File: config.mk
export PLATFORM = asap7
export DESIGN_NAME = data_pack_datapath_flat
export DESIGN_NICKNAME = d
export VERILOG_FILES = /design/src/rtl/data_pack_pkg.sv /design/src/rtl/data_pack_if.sv /design/src/rtl/data_pack_datapath.sv /design/src/flat_wrapper.sv
export SDC_FILE = /design/constraint.sdc
export NUM_CORES = 1
export LEC_CHECK = 0
export BUFFER_PORTS_ARGS = -buffer_cell BUFx3_ASAP7_75t_R
export CELL_PAD_IN_SITES_DETAIL_PLACEMENT = 1
export CELL_PAD_IN_SITES_GLOBAL_PLACEMENT = 1
export CORE_MARGIN = 1
export CORE_UTILIZATION = 42
export CORNER = TC
export CTS_CLUSTER_DIAMETER = 15
export DETAILED_ROUTE_END_ITERATION = 8
export PLACE_DENSITY = 0.85
export SYNTH_ARGS = -nofsm -noshare
export SYNTH_HDL_FRONTEND = slang
export SYNTH_SLANG_ARGS = --single-unit
export TNS_END_PERCENT = 5
File: constraint.sdc
# times in ps, capacitances in fF
create_clock -name clk -period 260 [get_ports clk]
set_input_delay 0 -clock clk [delete_from_list [all_inputs] [get_ports clk]]
set_output_delay 0 -clock clk [all_outputs]
set_load 5 [all_outputs]
File: src/rtl/data_pack_pkg.sv
// Shared definitions for the symbol pack/unpack stages.
// Width defaults live here so both stages agree on the bitstream layout.
package data_pack_pkg;

  localparam int DEF_SYM_W  = 7;
  localparam int DEF_WORD_W = 32;

  typedef enum logic {
    S_RUN   = 1'b0,
    S_FLUSH = 1'b1
  } pack_state_t;

endpackage

File: src/rtl/data_pack_if.sv
// Symbol-in / word-out handshake bundle for the packer.
// The slave side is the packer itself; the master side is whoever drives symbols and takes words.
interface data_pack_if
  import data_pack_pkg::*;
#(
  parameter int SYM_W  = DEF_SYM_W,
  parameter int WORD_W = DEF_WORD_W
) ();

  localparam int FW = $clog2(WORD_W);

  logic [SYM_W-1:0]  in_data;
  logic              in_valid;
  logic              in_ready;
  logic              flush;
  logic [WORD_W-1:0] out_data;
  logic              out_valid;
  logic              out_ready;
  logic              flush_done;
  logic [FW-1:0]     fill;

  modport slave (
    input  in_data, in_valid, flush, out_ready,
    output in_ready, out_data, out_valid, flush_done, fill
  );

  modport master (
    output in_data, in_valid, flush, out_ready,
    input  in_ready, out_data, out_valid, flush_done, fill
  );

endinterface

File: src/rtl/data_pack_datapath.sv
// Packs an LSB-first stream of SYM_W-bit symbols into WORD_W-bit words.
// A flush drains residual bits as a zero-padded word, then pulses flush_done.
module data_pack_datapath
  import data_pack_pkg::*;
#(
  parameter int SYM_W  = DEF_SYM_W,
  parameter int WORD_W = DEF_WORD_W
) (
  input  logic       clk,
  input  logic       rst,
  data_pack_if.slave bus
);

  localparam int FW    = $clog2(WORD_W);
  localparam int ACC_W = WORD_W + SYM_W - 1;

  localparam logic [FW:0] SYM_W_E  = (FW+1)'(SYM_W);
  localparam logic [FW:0] WORD_W_E = (FW+1)'(WORD_W);

  pack_state_t       state_q, state_d;
  logic [ACC_W-1:0]  acc_q, acc_d;
  logic [FW-1:0]     fill_q, fill_d;
  logic [WORD_W-1:0] out_data_q, out_data_d;
  logic              out_valid_q, out_valid_d;
  logic              flush_done_q, flush_done_d;

  logic              slot_free;
  logic              complete;
  logic              in_ready;
  logic              accept;
  logic [FW:0]       fill_sum;
  logic [FW:0]       fill_wrap;
  logic [ACC_W-1:0]  merged;
  logic [WORD_W-1:0] pad_mask;

  assign slot_free = !out_valid_q || bus.out_ready;
  assign fill_sum  = {1'b0, fill_q} + SYM_W_E;
  assign fill_wrap = fill_sum - WORD_W_E;
  assign complete  = (fill_sum >= WORD_W_E);
  assign merged    = acc_q | (ACC_W'(bus.in_data) << fill_q);
  assign pad_mask  = (WORD_W'(1) << fill_q) - WORD_W'(1);
  assign accept    = bus.in_valid && in_ready;

  always_ff @(posedge clk) begin
    if (rst) begin
      state_q <= S_RUN;
    end else begin
      state_q <= state_d;
    end
  end

  always_comb begin
    state_d = state_q;
    case (state_q)
      S_RUN:   if (bus.flush) state_d = S_FLUSH;
      S_FLUSH: if (fill_q == '0) state_d = S_RUN;
      default: state_d = S_RUN;
    endcase
  end

  // A completing symbol must wait for the output slot; others never do.
  always_comb begin
    in_ready = 1'b0;
    if (state_q == S_RUN) in_ready = !(complete && !slot_free);
  end

  always_comb begin
    acc_d        = acc_q;
    fill_d       = fill_q;
    out_data_d   = out_data_q;
    out_valid_d  = out_valid_q;
    flush_done_d = 1'b0;

    if (out_valid_q && bus.out_ready) out_valid_d = 1'b0;

    if (state_q == S_RUN) begin
      if (accept) begin
        if (complete) begin
          out_data_d  = merged[WORD_W-1:0];
          out_valid_d = 1'b1;
          acc_d       = merged >> WORD_W;
          fill_d      = fill_wrap[FW-1:0];
        end else begin
          acc_d  = merged;
          fill_d = fill_sum[FW-1:0];
        end
      end
    end else begin
      if (fill_q != '0) begin
        if (slot_free) begin
          out_data_d  = acc_q[WORD_W-1:0] & pad_mask;
          out_valid_d = 1'b1;
          acc_d       = '0;
          fill_d      = '0;
        end
      end else begin
        flush_done_d = 1'b1;
      end
    end
  end

  always_ff @(posedge clk) begin
    if (rst) begin
      acc_q        <= '0;
      fill_q       <= '0;
      out_data_q   <= '0;
      out_valid_q  <= 1'b0;
      flush_done_q <= 1'b0;
    end else begin
      acc_q        <= acc_d;
      fill_q       <= fill_d;
      out_data_q   <= out_data_d;
      out_valid_q  <= out_valid_d;
      flush_done_q <= flush_done_d;
    end
  end

  assign bus.in_ready   = in_ready;
  assign bus.out_data   = out_data_q;
  assign bus.out_valid  = out_valid_q;
  assign bus.flush_done = flush_done_q;
  assign bus.fill       = fill_q;

endmodule

File: src/flat_wrapper.sv
// flat-port wrapper written by rule: the top's interface ports become plain ports
module data_pack_datapath_flat import data_pack_pkg::*;
#(
  parameter int SYM_W  = DEF_SYM_W,
  parameter int WORD_W = DEF_WORD_W
)
  (clk, rst, bus_in_data, bus_in_valid, bus_flush, bus_out_ready, bus_in_ready, bus_out_data, bus_out_valid, bus_flush_done, bus_fill);
  data_pack_if #(.SYM_W(SYM_W), .WORD_W(WORD_W)) bus_i ();
  input  logic clk;
  input  logic rst;
  input wire logic [$bits(bus_i.in_data)-1:0] bus_in_data;
  input wire logic [$bits(bus_i.in_valid)-1:0] bus_in_valid;
  input wire logic [$bits(bus_i.flush)-1:0] bus_flush;
  input wire logic [$bits(bus_i.out_ready)-1:0] bus_out_ready;
  output wire logic [$bits(bus_i.in_ready)-1:0] bus_in_ready;
  output wire logic [$bits(bus_i.out_data)-1:0] bus_out_data;
  output wire logic [$bits(bus_i.out_valid)-1:0] bus_out_valid;
  output wire logic [$bits(bus_i.flush_done)-1:0] bus_flush_done;
  output wire logic [$bits(bus_i.fill)-1:0] bus_fill;
  assign bus_i.in_data = bus_in_data;
  assign bus_i.in_valid = bus_in_valid;
  assign bus_i.flush = bus_flush;
  assign bus_i.out_ready = bus_out_ready;
  assign bus_in_ready = bus_i.in_ready;
  assign bus_out_data = bus_i.out_data;
  assign bus_out_valid = bus_i.out_valid;
  assign bus_flush_done = bus_i.flush_done;
  assign bus_fill = bus_i.fill;
  data_pack_datapath #(.SYM_W(SYM_W), .WORD_W(WORD_W)) u_core (.clk(clk), .rst(rst), .bus(bus_i));
endmodule
==> results of run 1 <==
## power by group
part / switching, µW / internal [µW]
logic: 200 / 184
clock network: 125 / 121
registers: 15.9 / 386
## flip-flops by register name, summed over array words and instances (netlist names)
| name | count |
|---|---|
| u_core.bus.out_valid | 1 |
| u_core.bus.flush_done | 1 |
| u_core.bus.fill | 5 |
| u_core.bus.out_data | 32 |
| u_core.state_q | 1 |
| u_core.acc_q | 38 |
## cells in the mapped netlist, types with 2 or more instances
master / n / area share
AO221x1: 6 / 0.013
DFFHQNx1: 78 / 0.35
NOR2x1: 16 / 0.021
AO32x1: 17 / 0.030
OR2x2: 11 / 0.015
OAI22x1: 9 / 0.020
OA211x2: 26 / 0.046
NAND2x1: 41 / 0.055
AO21x1: 48 / 0.064
OAI21x1: 17 / 0.030
BUFx3: 9 / 0.012
INVx2: 2 / 0.0018
BUFx2: 17 / 0.019
AND3x1: 14 / 0.019
BUFx12f: 2 / 0.0080
BUFx6f: 6 / 0.013
AND4x1: 2 / 0.0031
OR3x1: 28 / 0.037
AOI21x1: 18 / 0.032
AO211x2: 3 / 0.011
INVx1: 60 / 0.040
AO21x2: 2 / 0.0031
AND2x2: 31 / 0.041
AOI211x1: 6 / 0.016
OA21x2: 41 / 0.064
BUFx4f: 2 / 0.0036
NAND3x1: 2 / 0.0049
OR4x1: 2 / 0.0031
AND2x4: 2 / 0.0045
## through the flow
stage | area [µm²] | hold slack (ps)
after floorplan | 65.8 | 19.1
after global placement | 78.0 | 25.8
after detailed placement | 78.0 | 26.3
after CTS | 82.0 | 6.65
after global routing | 82.0 | 5.53
final | 82.0 | 7.77
## cell families after synthesis
group / after synthesis / synth area share
AOI/OAI and AO/OA: 197 / 0.339
buffers and inverters: 100 / 0.100
DFF: 78 / 0.347
and+or+nand+nor: 153 / 0.214
## final cells by class
type	instances	area, µm²	area share
Multi-Input combinational cell	350	36.6	0.446
Sequential cell	78	22.8	0.278
Timing Repair Buffer	159	15.4	0.187
Inverter	64	2.93	0.0357
Tap cell	90	2.62	0.0320
Clock buffer	13	1.66	0.0203
Clock inverter	2	0.146	0.00178
## critical path, stage by stage, from the launching register on
cell	delay, ps
DFFHQNx2	79
BUFx6f	30
AND3x2	21
BUFx3	19
AND3x1	20
AO221x2	46
BUFx6f	26
OR3x1	31
AOI21x1	12
## layer usage
metal | wire (µm) | vias to the layer above | GRT usage
M1 | - | 2103 | -
M7 | 0 | - | 0
M3 | 922 | 393 | 0.226
M2 | 684 | 3139 | 0.243
M4 | 188 | 46 | 0.0215
M5 | 45 | 0 | 0.0271
M6 | 0 | 0 | 0
## worst max path at each step
stage,startpoint,to,slack (ps)
final,u_core.bus.fill[1]$_SDFFE_PP0P_,u_core.acc_q[27]$_SDFFE_PP0P_,-41
after floorplan,u_core.bus.fill[3]$_SDFFE_PP0P_,u_core.bus.out_data[28]$_SDFFE_PP0P_,-29
after global placement,u_core.bus.fill[2]$_SDFFE_PP0P_,u_core.bus.out_data[31]$_SDFFE_PP0P_,-37
after global routing,u_core.bus.fill[1]$_SDFFE_PP0P_,u_core.acc_q[27]$_SDFFE_PP0P_,-46
after detailed placement,u_core.bus.fill[2]$_SDFFE_PP0P_,u_core.acc_q[31]$_SDFFE_PP0P_,-44
after CTS,u_core.bus.fill[1]$_SDFFE_PP0P_,u_core.acc_q[27]$_SDFFE_PP0P_,-36
## what timing repair did
action / CTS / global route
hold buffers: 11 / 0
pin swaps: 26 / 4
setup buffers: 4 / 0
setup endpoints to repair: 77 / 78
gates resized for setup: 25 / 2
gates cloned: 1 / 0
hold endpoints to repair: 14 / 0
==> flow_summary.rst, run 1 <==
.. list-table::
   :header-rows: 1

   * - Metric
     - Value
   * - Result of the run
     - finished, violations left
   * - Failing checks
     - negative setup slack
   * - Vias/cell
     - 7.51
   * - Insertion delay of the later-clocked pin in the worst-skew pair
     - ~65 ps
   * - Last weighted congestion value of the routability-driven placer
     - 0.615
   * - Reg-to-reg critical path endpoint
     - u_core.acc_q[27]$_SDFFE_PP0P_
   * - Global routing usage summed across all routing layers
     - 0.107
   * - Post-synthesis instance total
     - approximately 530
   * - Data arrival, critical path
     - about 350 ps
   * - Hold Vio Cnt, Final
     - 0
   * - Kind of end point of the critical path
     - flop
   * - Peak ir drop on the vdd network
     - around 0.0029 V
   * - Reg2Reg Depth
     - 8
   * - Worst-case headroom to the max-slew limit
     - 0.767
   * - Classification of the worst-slack hold path
     - input pin to flop
   * - Inserted Clock Buffers
     - 9
   * - Mean Syn Cell Area
     - approximately 0.12 µm²
   * - Average routed wire per standard cell
     - 2.44 µm
   * - Worst Setup Start Kind
     - flop
   * - Filler Cells Inserted
     - 1079
   * - Post-route setup slack
     - -41.4 ps
   * - Initial detailed-routing violation count
     - between 100 and 150
   * - Post-Place Cells
     - 725
   * - I/O Pins
     - between 50 and 60
   * - Flip-flop and latch count after synthesis
     - just under 80
   * - Ratio of cells with drive above 1 in the final layout
     - 0.468
   * - Vias in the first global route
     - approximately 5400
   * - Areal power density over the cells
     - between 10000 and 15000 nW/µm²
   * - CTS root buf
     - BUFx4
   * - Highest clock rate
     - approximately 3300 MHz
   * - Layout overhead on the synthesized area
     - 25.2%
   * - Setup total negative slack
     - -2366 ps
   * - Worst slack at placement
     - -44.2 ps
   * - Design Power
     - approximately 1000 µW
   * - Number of optimization iterations in the first detailed-route pass
     - 4
   * - Yosys cell types
     - 39
   * - Leading cell type in the layout, fill and taps excluded
     - BUFx3
   * - Source of the worst register-to-register timing path
     - u_core.bus.fill[1]$_SDFFE_PP0P_
   * - Via count
     - approximately 5700
   * - Floorplan row count
     - between 40 and 50
   * - Max H-tree Level
     - 3
   * - Count of endpoints failing setup in the final report
     - 77
   * - Final-stage net count
     - about 670
   * - Setup repair after global routing missed its margin
     - true
   * - Area of the mapped netlist
     - 65.5 µm²
   * - Number of antenna cells inserted
     - 0
   * - Clock tree from TritonCTS
     - done
   * - Area of the core
     - about 150 µm²
   * - Post-route non-filler standard cell count
     - ~760
   * - Routed Antenna Nets
     - 0
   * - Die ar.
     - 210 µm²
   * - Clk sinks
     - slightly below 80
   * - Most frequent cells in the layout
     - BUFx3 (125), DFFHQNx1 (76), INVx1 (60), AO21x1 (47), OA21x2 (41)
   * - Layout Utilization
     - 0.544
   * - Worst path required time
     - ~310 ps
   * - Final worst path period share
     - 1.16
   * - Nets in the synthesized netlist
     - 540
   * - Reg2reg setup slack
     - -41 ps
   * - Critical hold path startpoint
     - bus_in_valid
   * - Max clock buf depth
     - 2
   * - Half-perimeter wire length of the detailed placement result
     - 1.39 mm
   * - Leakage power
     - about 0.085 µW
   * - Starting density of the core
     - 0.434
   * - Maximum number of pins on one net before global-route repair
     - 23
   * - Proportion of synthesized flip-flops having asynchronous set or reset
     - 0
   * - Warning count from the yosys run
     - 1
   * - Number of maximum-capacitance constraint violations
     - 0
   * - Grt total ovfl
     - 0
   * - Height of the die
     - 14.5 µm
   * - Worst clock skew
     - between 4 and 5 ps
   * - Final slew viol count
     - 0
   * - Maximum net fanout on the critical path
     - 9
   * - Count of unresolved DRC violations after routing
     - 0
   * - Cells on Worst Hold Path
     - 5
   * - Number of I/O port buffers
     - 51
   * - Classification of the worst setup path
     - flop to flop
   * - Post-CTS clock slew at the launch and capture registers of the worst setup and hold paths
     - approximately 24 ps
   * - Post-layout minimum cycle time
     - 301 ps
   * - Sequential area share after synthesis
     - 0.347
   * - Hold Path Sink
     - u_core.bus.fill[1]$_SDFFE_PP0P_
   * - Die X
     - 14.5 µm
   * - Global-route wire length before repair
     - around 2.8 mm
   * - Main flop type after synthesis
     - DFFHQNx1
   * - Worst-Margin Slew
     - approximately 74 ps
   * - Final Routed Wirelength
     - approximately 1.8 mm
(Power assumes the default switching activity.)
==> inputs of run 2 (changes only) <==
--- a/config.mk
+++ b/config.mk
@@ -8,6 +8,7 @@
 export BUFFER_PORTS_ARGS = -buffer_cell BUFx3_ASAP7_75t_R
 export CELL_PAD_IN_SITES_DETAIL_PLACEMENT = 1
 export CELL_PAD_IN_SITES_GLOBAL_PLACEMENT = 1
+export CORE_ASPECT_RATIO = 1.4
 export CORE_MARGIN = 1
 export CORE_UTILIZATION = 42
 export CORNER = TC
@@ -17,4 +18,4 @@
 export SYNTH_ARGS = -nofsm -noshare
 export SYNTH_HDL_FRONTEND = slang
 export SYNTH_SLANG_ARGS = --single-unit
-export TNS_END_PERCENT = 5
+export TNS_END_PERCENT = 30
==> flow_summary.rst, run 2 (same netlist as run 1, synthesis figures left out) <==
.. list-table::
   :header-rows: 1

   * - Metric
     - Value
   * - Post-layout minimum cycle time
     - between 300 and 400 ps
   * - Vias in the first global route
     - between 5000 and 6000
   * - Clk sinks
     - a little under 80
   * - Vias/cell
     - around 7.3
   * - Switching fraction of total power
     - 0.325
   * - Setup total negative slack
     - -2526 ps
   * - Critical Path Slowest Stage Cell
     - DFFHQNx2
   * - Global-route wire length before repair
     - between 3 and 4 mm
   * - M2 wire length
     - 656 µm
   * - Final Routed Wirelength
     - about 2 mm
   * - Height of the die
     - ~17 µm
   * - Final worst path period share
     - 1.16
   * - Max clock buf depth
     - 2
   * - Classification of the worst-slack hold path
     - input pin to flop
   * - Last weighted congestion value of the routability-driven placer
     - 0.649
   * - Insertion delay of the later-clocked pin in the worst-skew pair
     - approximately 64 ps
   * - Slowest stage delay, CP
     - roughly 77 ps
   * - Floorplan row count
     - 54
   * - Result of the run
     - finished, violations left
   * - Inserted Clock Buffers
     - 9
   * - Highest clock rate
     - roughly 3300 MHz
   * - Layout overhead on the synthesized area
     - 27.3%
   * - Worst-case headroom to the max-slew limit
     - 0.551
   * - Layout Utilization
     - 0.543
   * - Clock tree from TritonCTS
     - done
   * - Net Sw Power
     - between 300 and 400 µW
   * - Via count
     - around 5700
   * - Die X
     - roughly 13 µm
   * - Flip-flop count of the largest register after layout
     - 38
   * - Maximum number of pins on one net before global-route repair
     - 19
   * - Global routing usage summed across all routing layers
     - 0.114
   * - Maximum net fanout on the critical path
     - 8
   * - Post-route setup slack
     - -42.2 ps
   * - Die ar.
     - around 210 µm²
   * - Leading cell type in the layout, fill and taps excluded
     - BUFx3
   * - Worst clock skew
     - between 4 and 5 ps
   * - Portion of total power attributed to combinational logic
     - 0.366
   * - Reg2Reg Depth
     - 8
   * - Most frequent cells in the layout
     - BUFx3 (128), DFFHQNx1 (76), INVx1 (60), AO21x1 (48), OA21x2 (41)
   * - Final-stage net count
     - roughly 680
   * - Hold Vio Cnt, Final
     - 0
   * - Leakage power
     - between 0.08 and 0.09 µW
   * - Worst Setup Start Kind
     - flop
   * - Largest register by flop count
     - u_core.acc_q
   * - Initial detailed-routing violation count
     - between 100 and 150
   * - Post-Place Cells
     - between 700 and 800
   * - Average routed wire per standard cell
     - 2.61 µm
   * - Classification of the worst setup path
     - flop to flop
   * - Count of endpoints failing setup in the final report
     - 76
   * - Areal power density over the cells
     - 12900 nW/µm²
   * - I/O Pins
     - 52
   * - Area occupied by registers
     - ~23 µm²
   * - M3 layer wire length in the routed design
     - 1.14 mm
   * - Internal power of the cells
     - between 700 and 800 µW
   * - CP cell instances
     - BUFx6f -> BUFx6f -> OR2x2 -> OR3x2 -> NAND2x1 -> OA21x2 -> AND3x1 -> OA21x2
   * - Grt total ovfl
     - 0
   * - Area of the core
     - between 150 and 200 µm²
   * - Filler Cells Inserted
     - around 1100
   * - Half-perimeter wire length of the detailed placement result
     - between 1 and 1.5 mm
   * - Peak ir drop on the vdd network
     - around 0.0041 V
   * - Kind of end point of the critical path
     - flop
   * - Post-route non-filler standard cell count
     - 780
   * - Number of antenna cells inserted
     - 0
   * - Routed Antenna Nets
     - 0
   * - Proportion of power drawn by flip-flops and latches
     - 0.371
   * - Starting density of the core
     - 0.427
   * - Number of I/O port buffers
     - 51
   * - Failing checks
     - negative setup slack
   * - Worst-Margin Slew
     - about 140 ps
   * - Max H-tree Level
     - 3
   * - Number of optimization iterations in the first detailed-route pass
     - 4
   * - Count of unresolved DRC violations after routing
     - 0
   * - Worst path required time
     - ~310 ps
   * - Setup repair after global routing missed its margin
     - true
   * - M4 Routed Length
     - between 150 and 200 µm
   * - Number of maximum-capacitance constraint violations
     - 0
   * - Post-CTS clock slew at the launch and capture registers of the worst setup and hold paths
     - ~24 ps
   * - Final slew viol count
     - 0
   * - Cells on Worst Hold Path
     - 5
   * - Data arrival, critical path
     - about 360 ps
   * - Relative contribution of the clock network to total power
     - 0.263
   * - Area taken by multi-input logic gates
     - 36.8 µm²
   * - CTS root buf
     - BUFx4
   * - Ratio of cells with drive above 1 in the final layout
     - 0.473
-- run 2: worst paths after layout --
| kind | from | end | slack (ps) |
|---|---|---|---|
| worst min register to register | u_core.bus.out_data[14]$_SDFFE_PP0P_ | u_core.bus.out_data[14]$_SDFFE_PP0P_ | 51 |
| worst max-delay path | u_core.bus.fill[1]$_SDFFE_PP0P_ | u_core.acc_q[13]$_SDFFE_PP0P_ | -42 |
| worst min-delay path | bus_out_ready | u_core.bus.out_valid$_SDFF_PP0_ | 2 |
| worst max register to register | u_core.bus.fill[1]$_SDFFE_PP0P_ | u_core.acc_q[13]$_SDFFE_PP0P_ | -42 |
-- run 2: cell type report --
| class | count | area share |
|---|---|---|
| sequential | 78 | 0.273 |
| clock buffer | 16 | 0.0262 |
| inverter | 64 | 0.0353 |
| tap | 108 | 0.0378 |
| multi-input combinational | 352 | 0.442 |
| timing repair buffer | 162 | 0.186 |
-- run 2: timing repair --
item,CTS,global route
endpoints found under the hold margin,11,8
endpoints found under the setup margin,76,76
pin swaps,33,22
hold buffers,5,4
gates resized for setup,27,3
gates cloned,4,0
setup buffers,10,5
-- run 2: per-layer routing --
metal,GRT usage,part of all wire,up-vias
M7,0,0,-
M6,0,0,0
M5,0.0371,0.044,0
M4,0.0185,0.076,73
M3,0.272,0.56,382
M2,0.217,0.32,3154
M1,-,-,2117
-- run 2: worst max-delay path: cells and delay by family (launching register included) --
kind,cells,cell delay [ps]
AND/OR/NAND/NOR,4,111
flip-flops,1,77
buffers and inverters,2,51
AO/OA/AOI/OAI,2,48
-- run 2: through the flow --
| step | total power (µW) | instance area (µm²) | setup slack [ps] | hold slack [ps] |
|---|---|---|---|---|
| 6_report | 1080 | 83.4 | -42.2 | 2.00 |
| 5_1_grt | 1100 | 83.4 | -46.8 | 0.231 |
| 4_1_cts | 1060 | 82.6 | -36.5 | -44.6 |
| 3_5_place_dp | 770 | 77.8 | -40.6 | 27.6 |
| 3_3_place_gp | 764 | 77.8 | -36.8 | 26.7 |
| 2_1_floorplan | 672 | 65.9 | -28.8 | 19.1 |
-- run 2: power by group through the flow --
stage | Combinational (µW) | Sequential (µW) | Clock, µW
floorplan | 258 | 415 | 0
global placement | 348 | 415 | 0
detailed placement | 354 | 416 | 0
CTS | 379 | 401 | 282
global route | 406 | 402 | 292
finish | 395 | 401 | 284
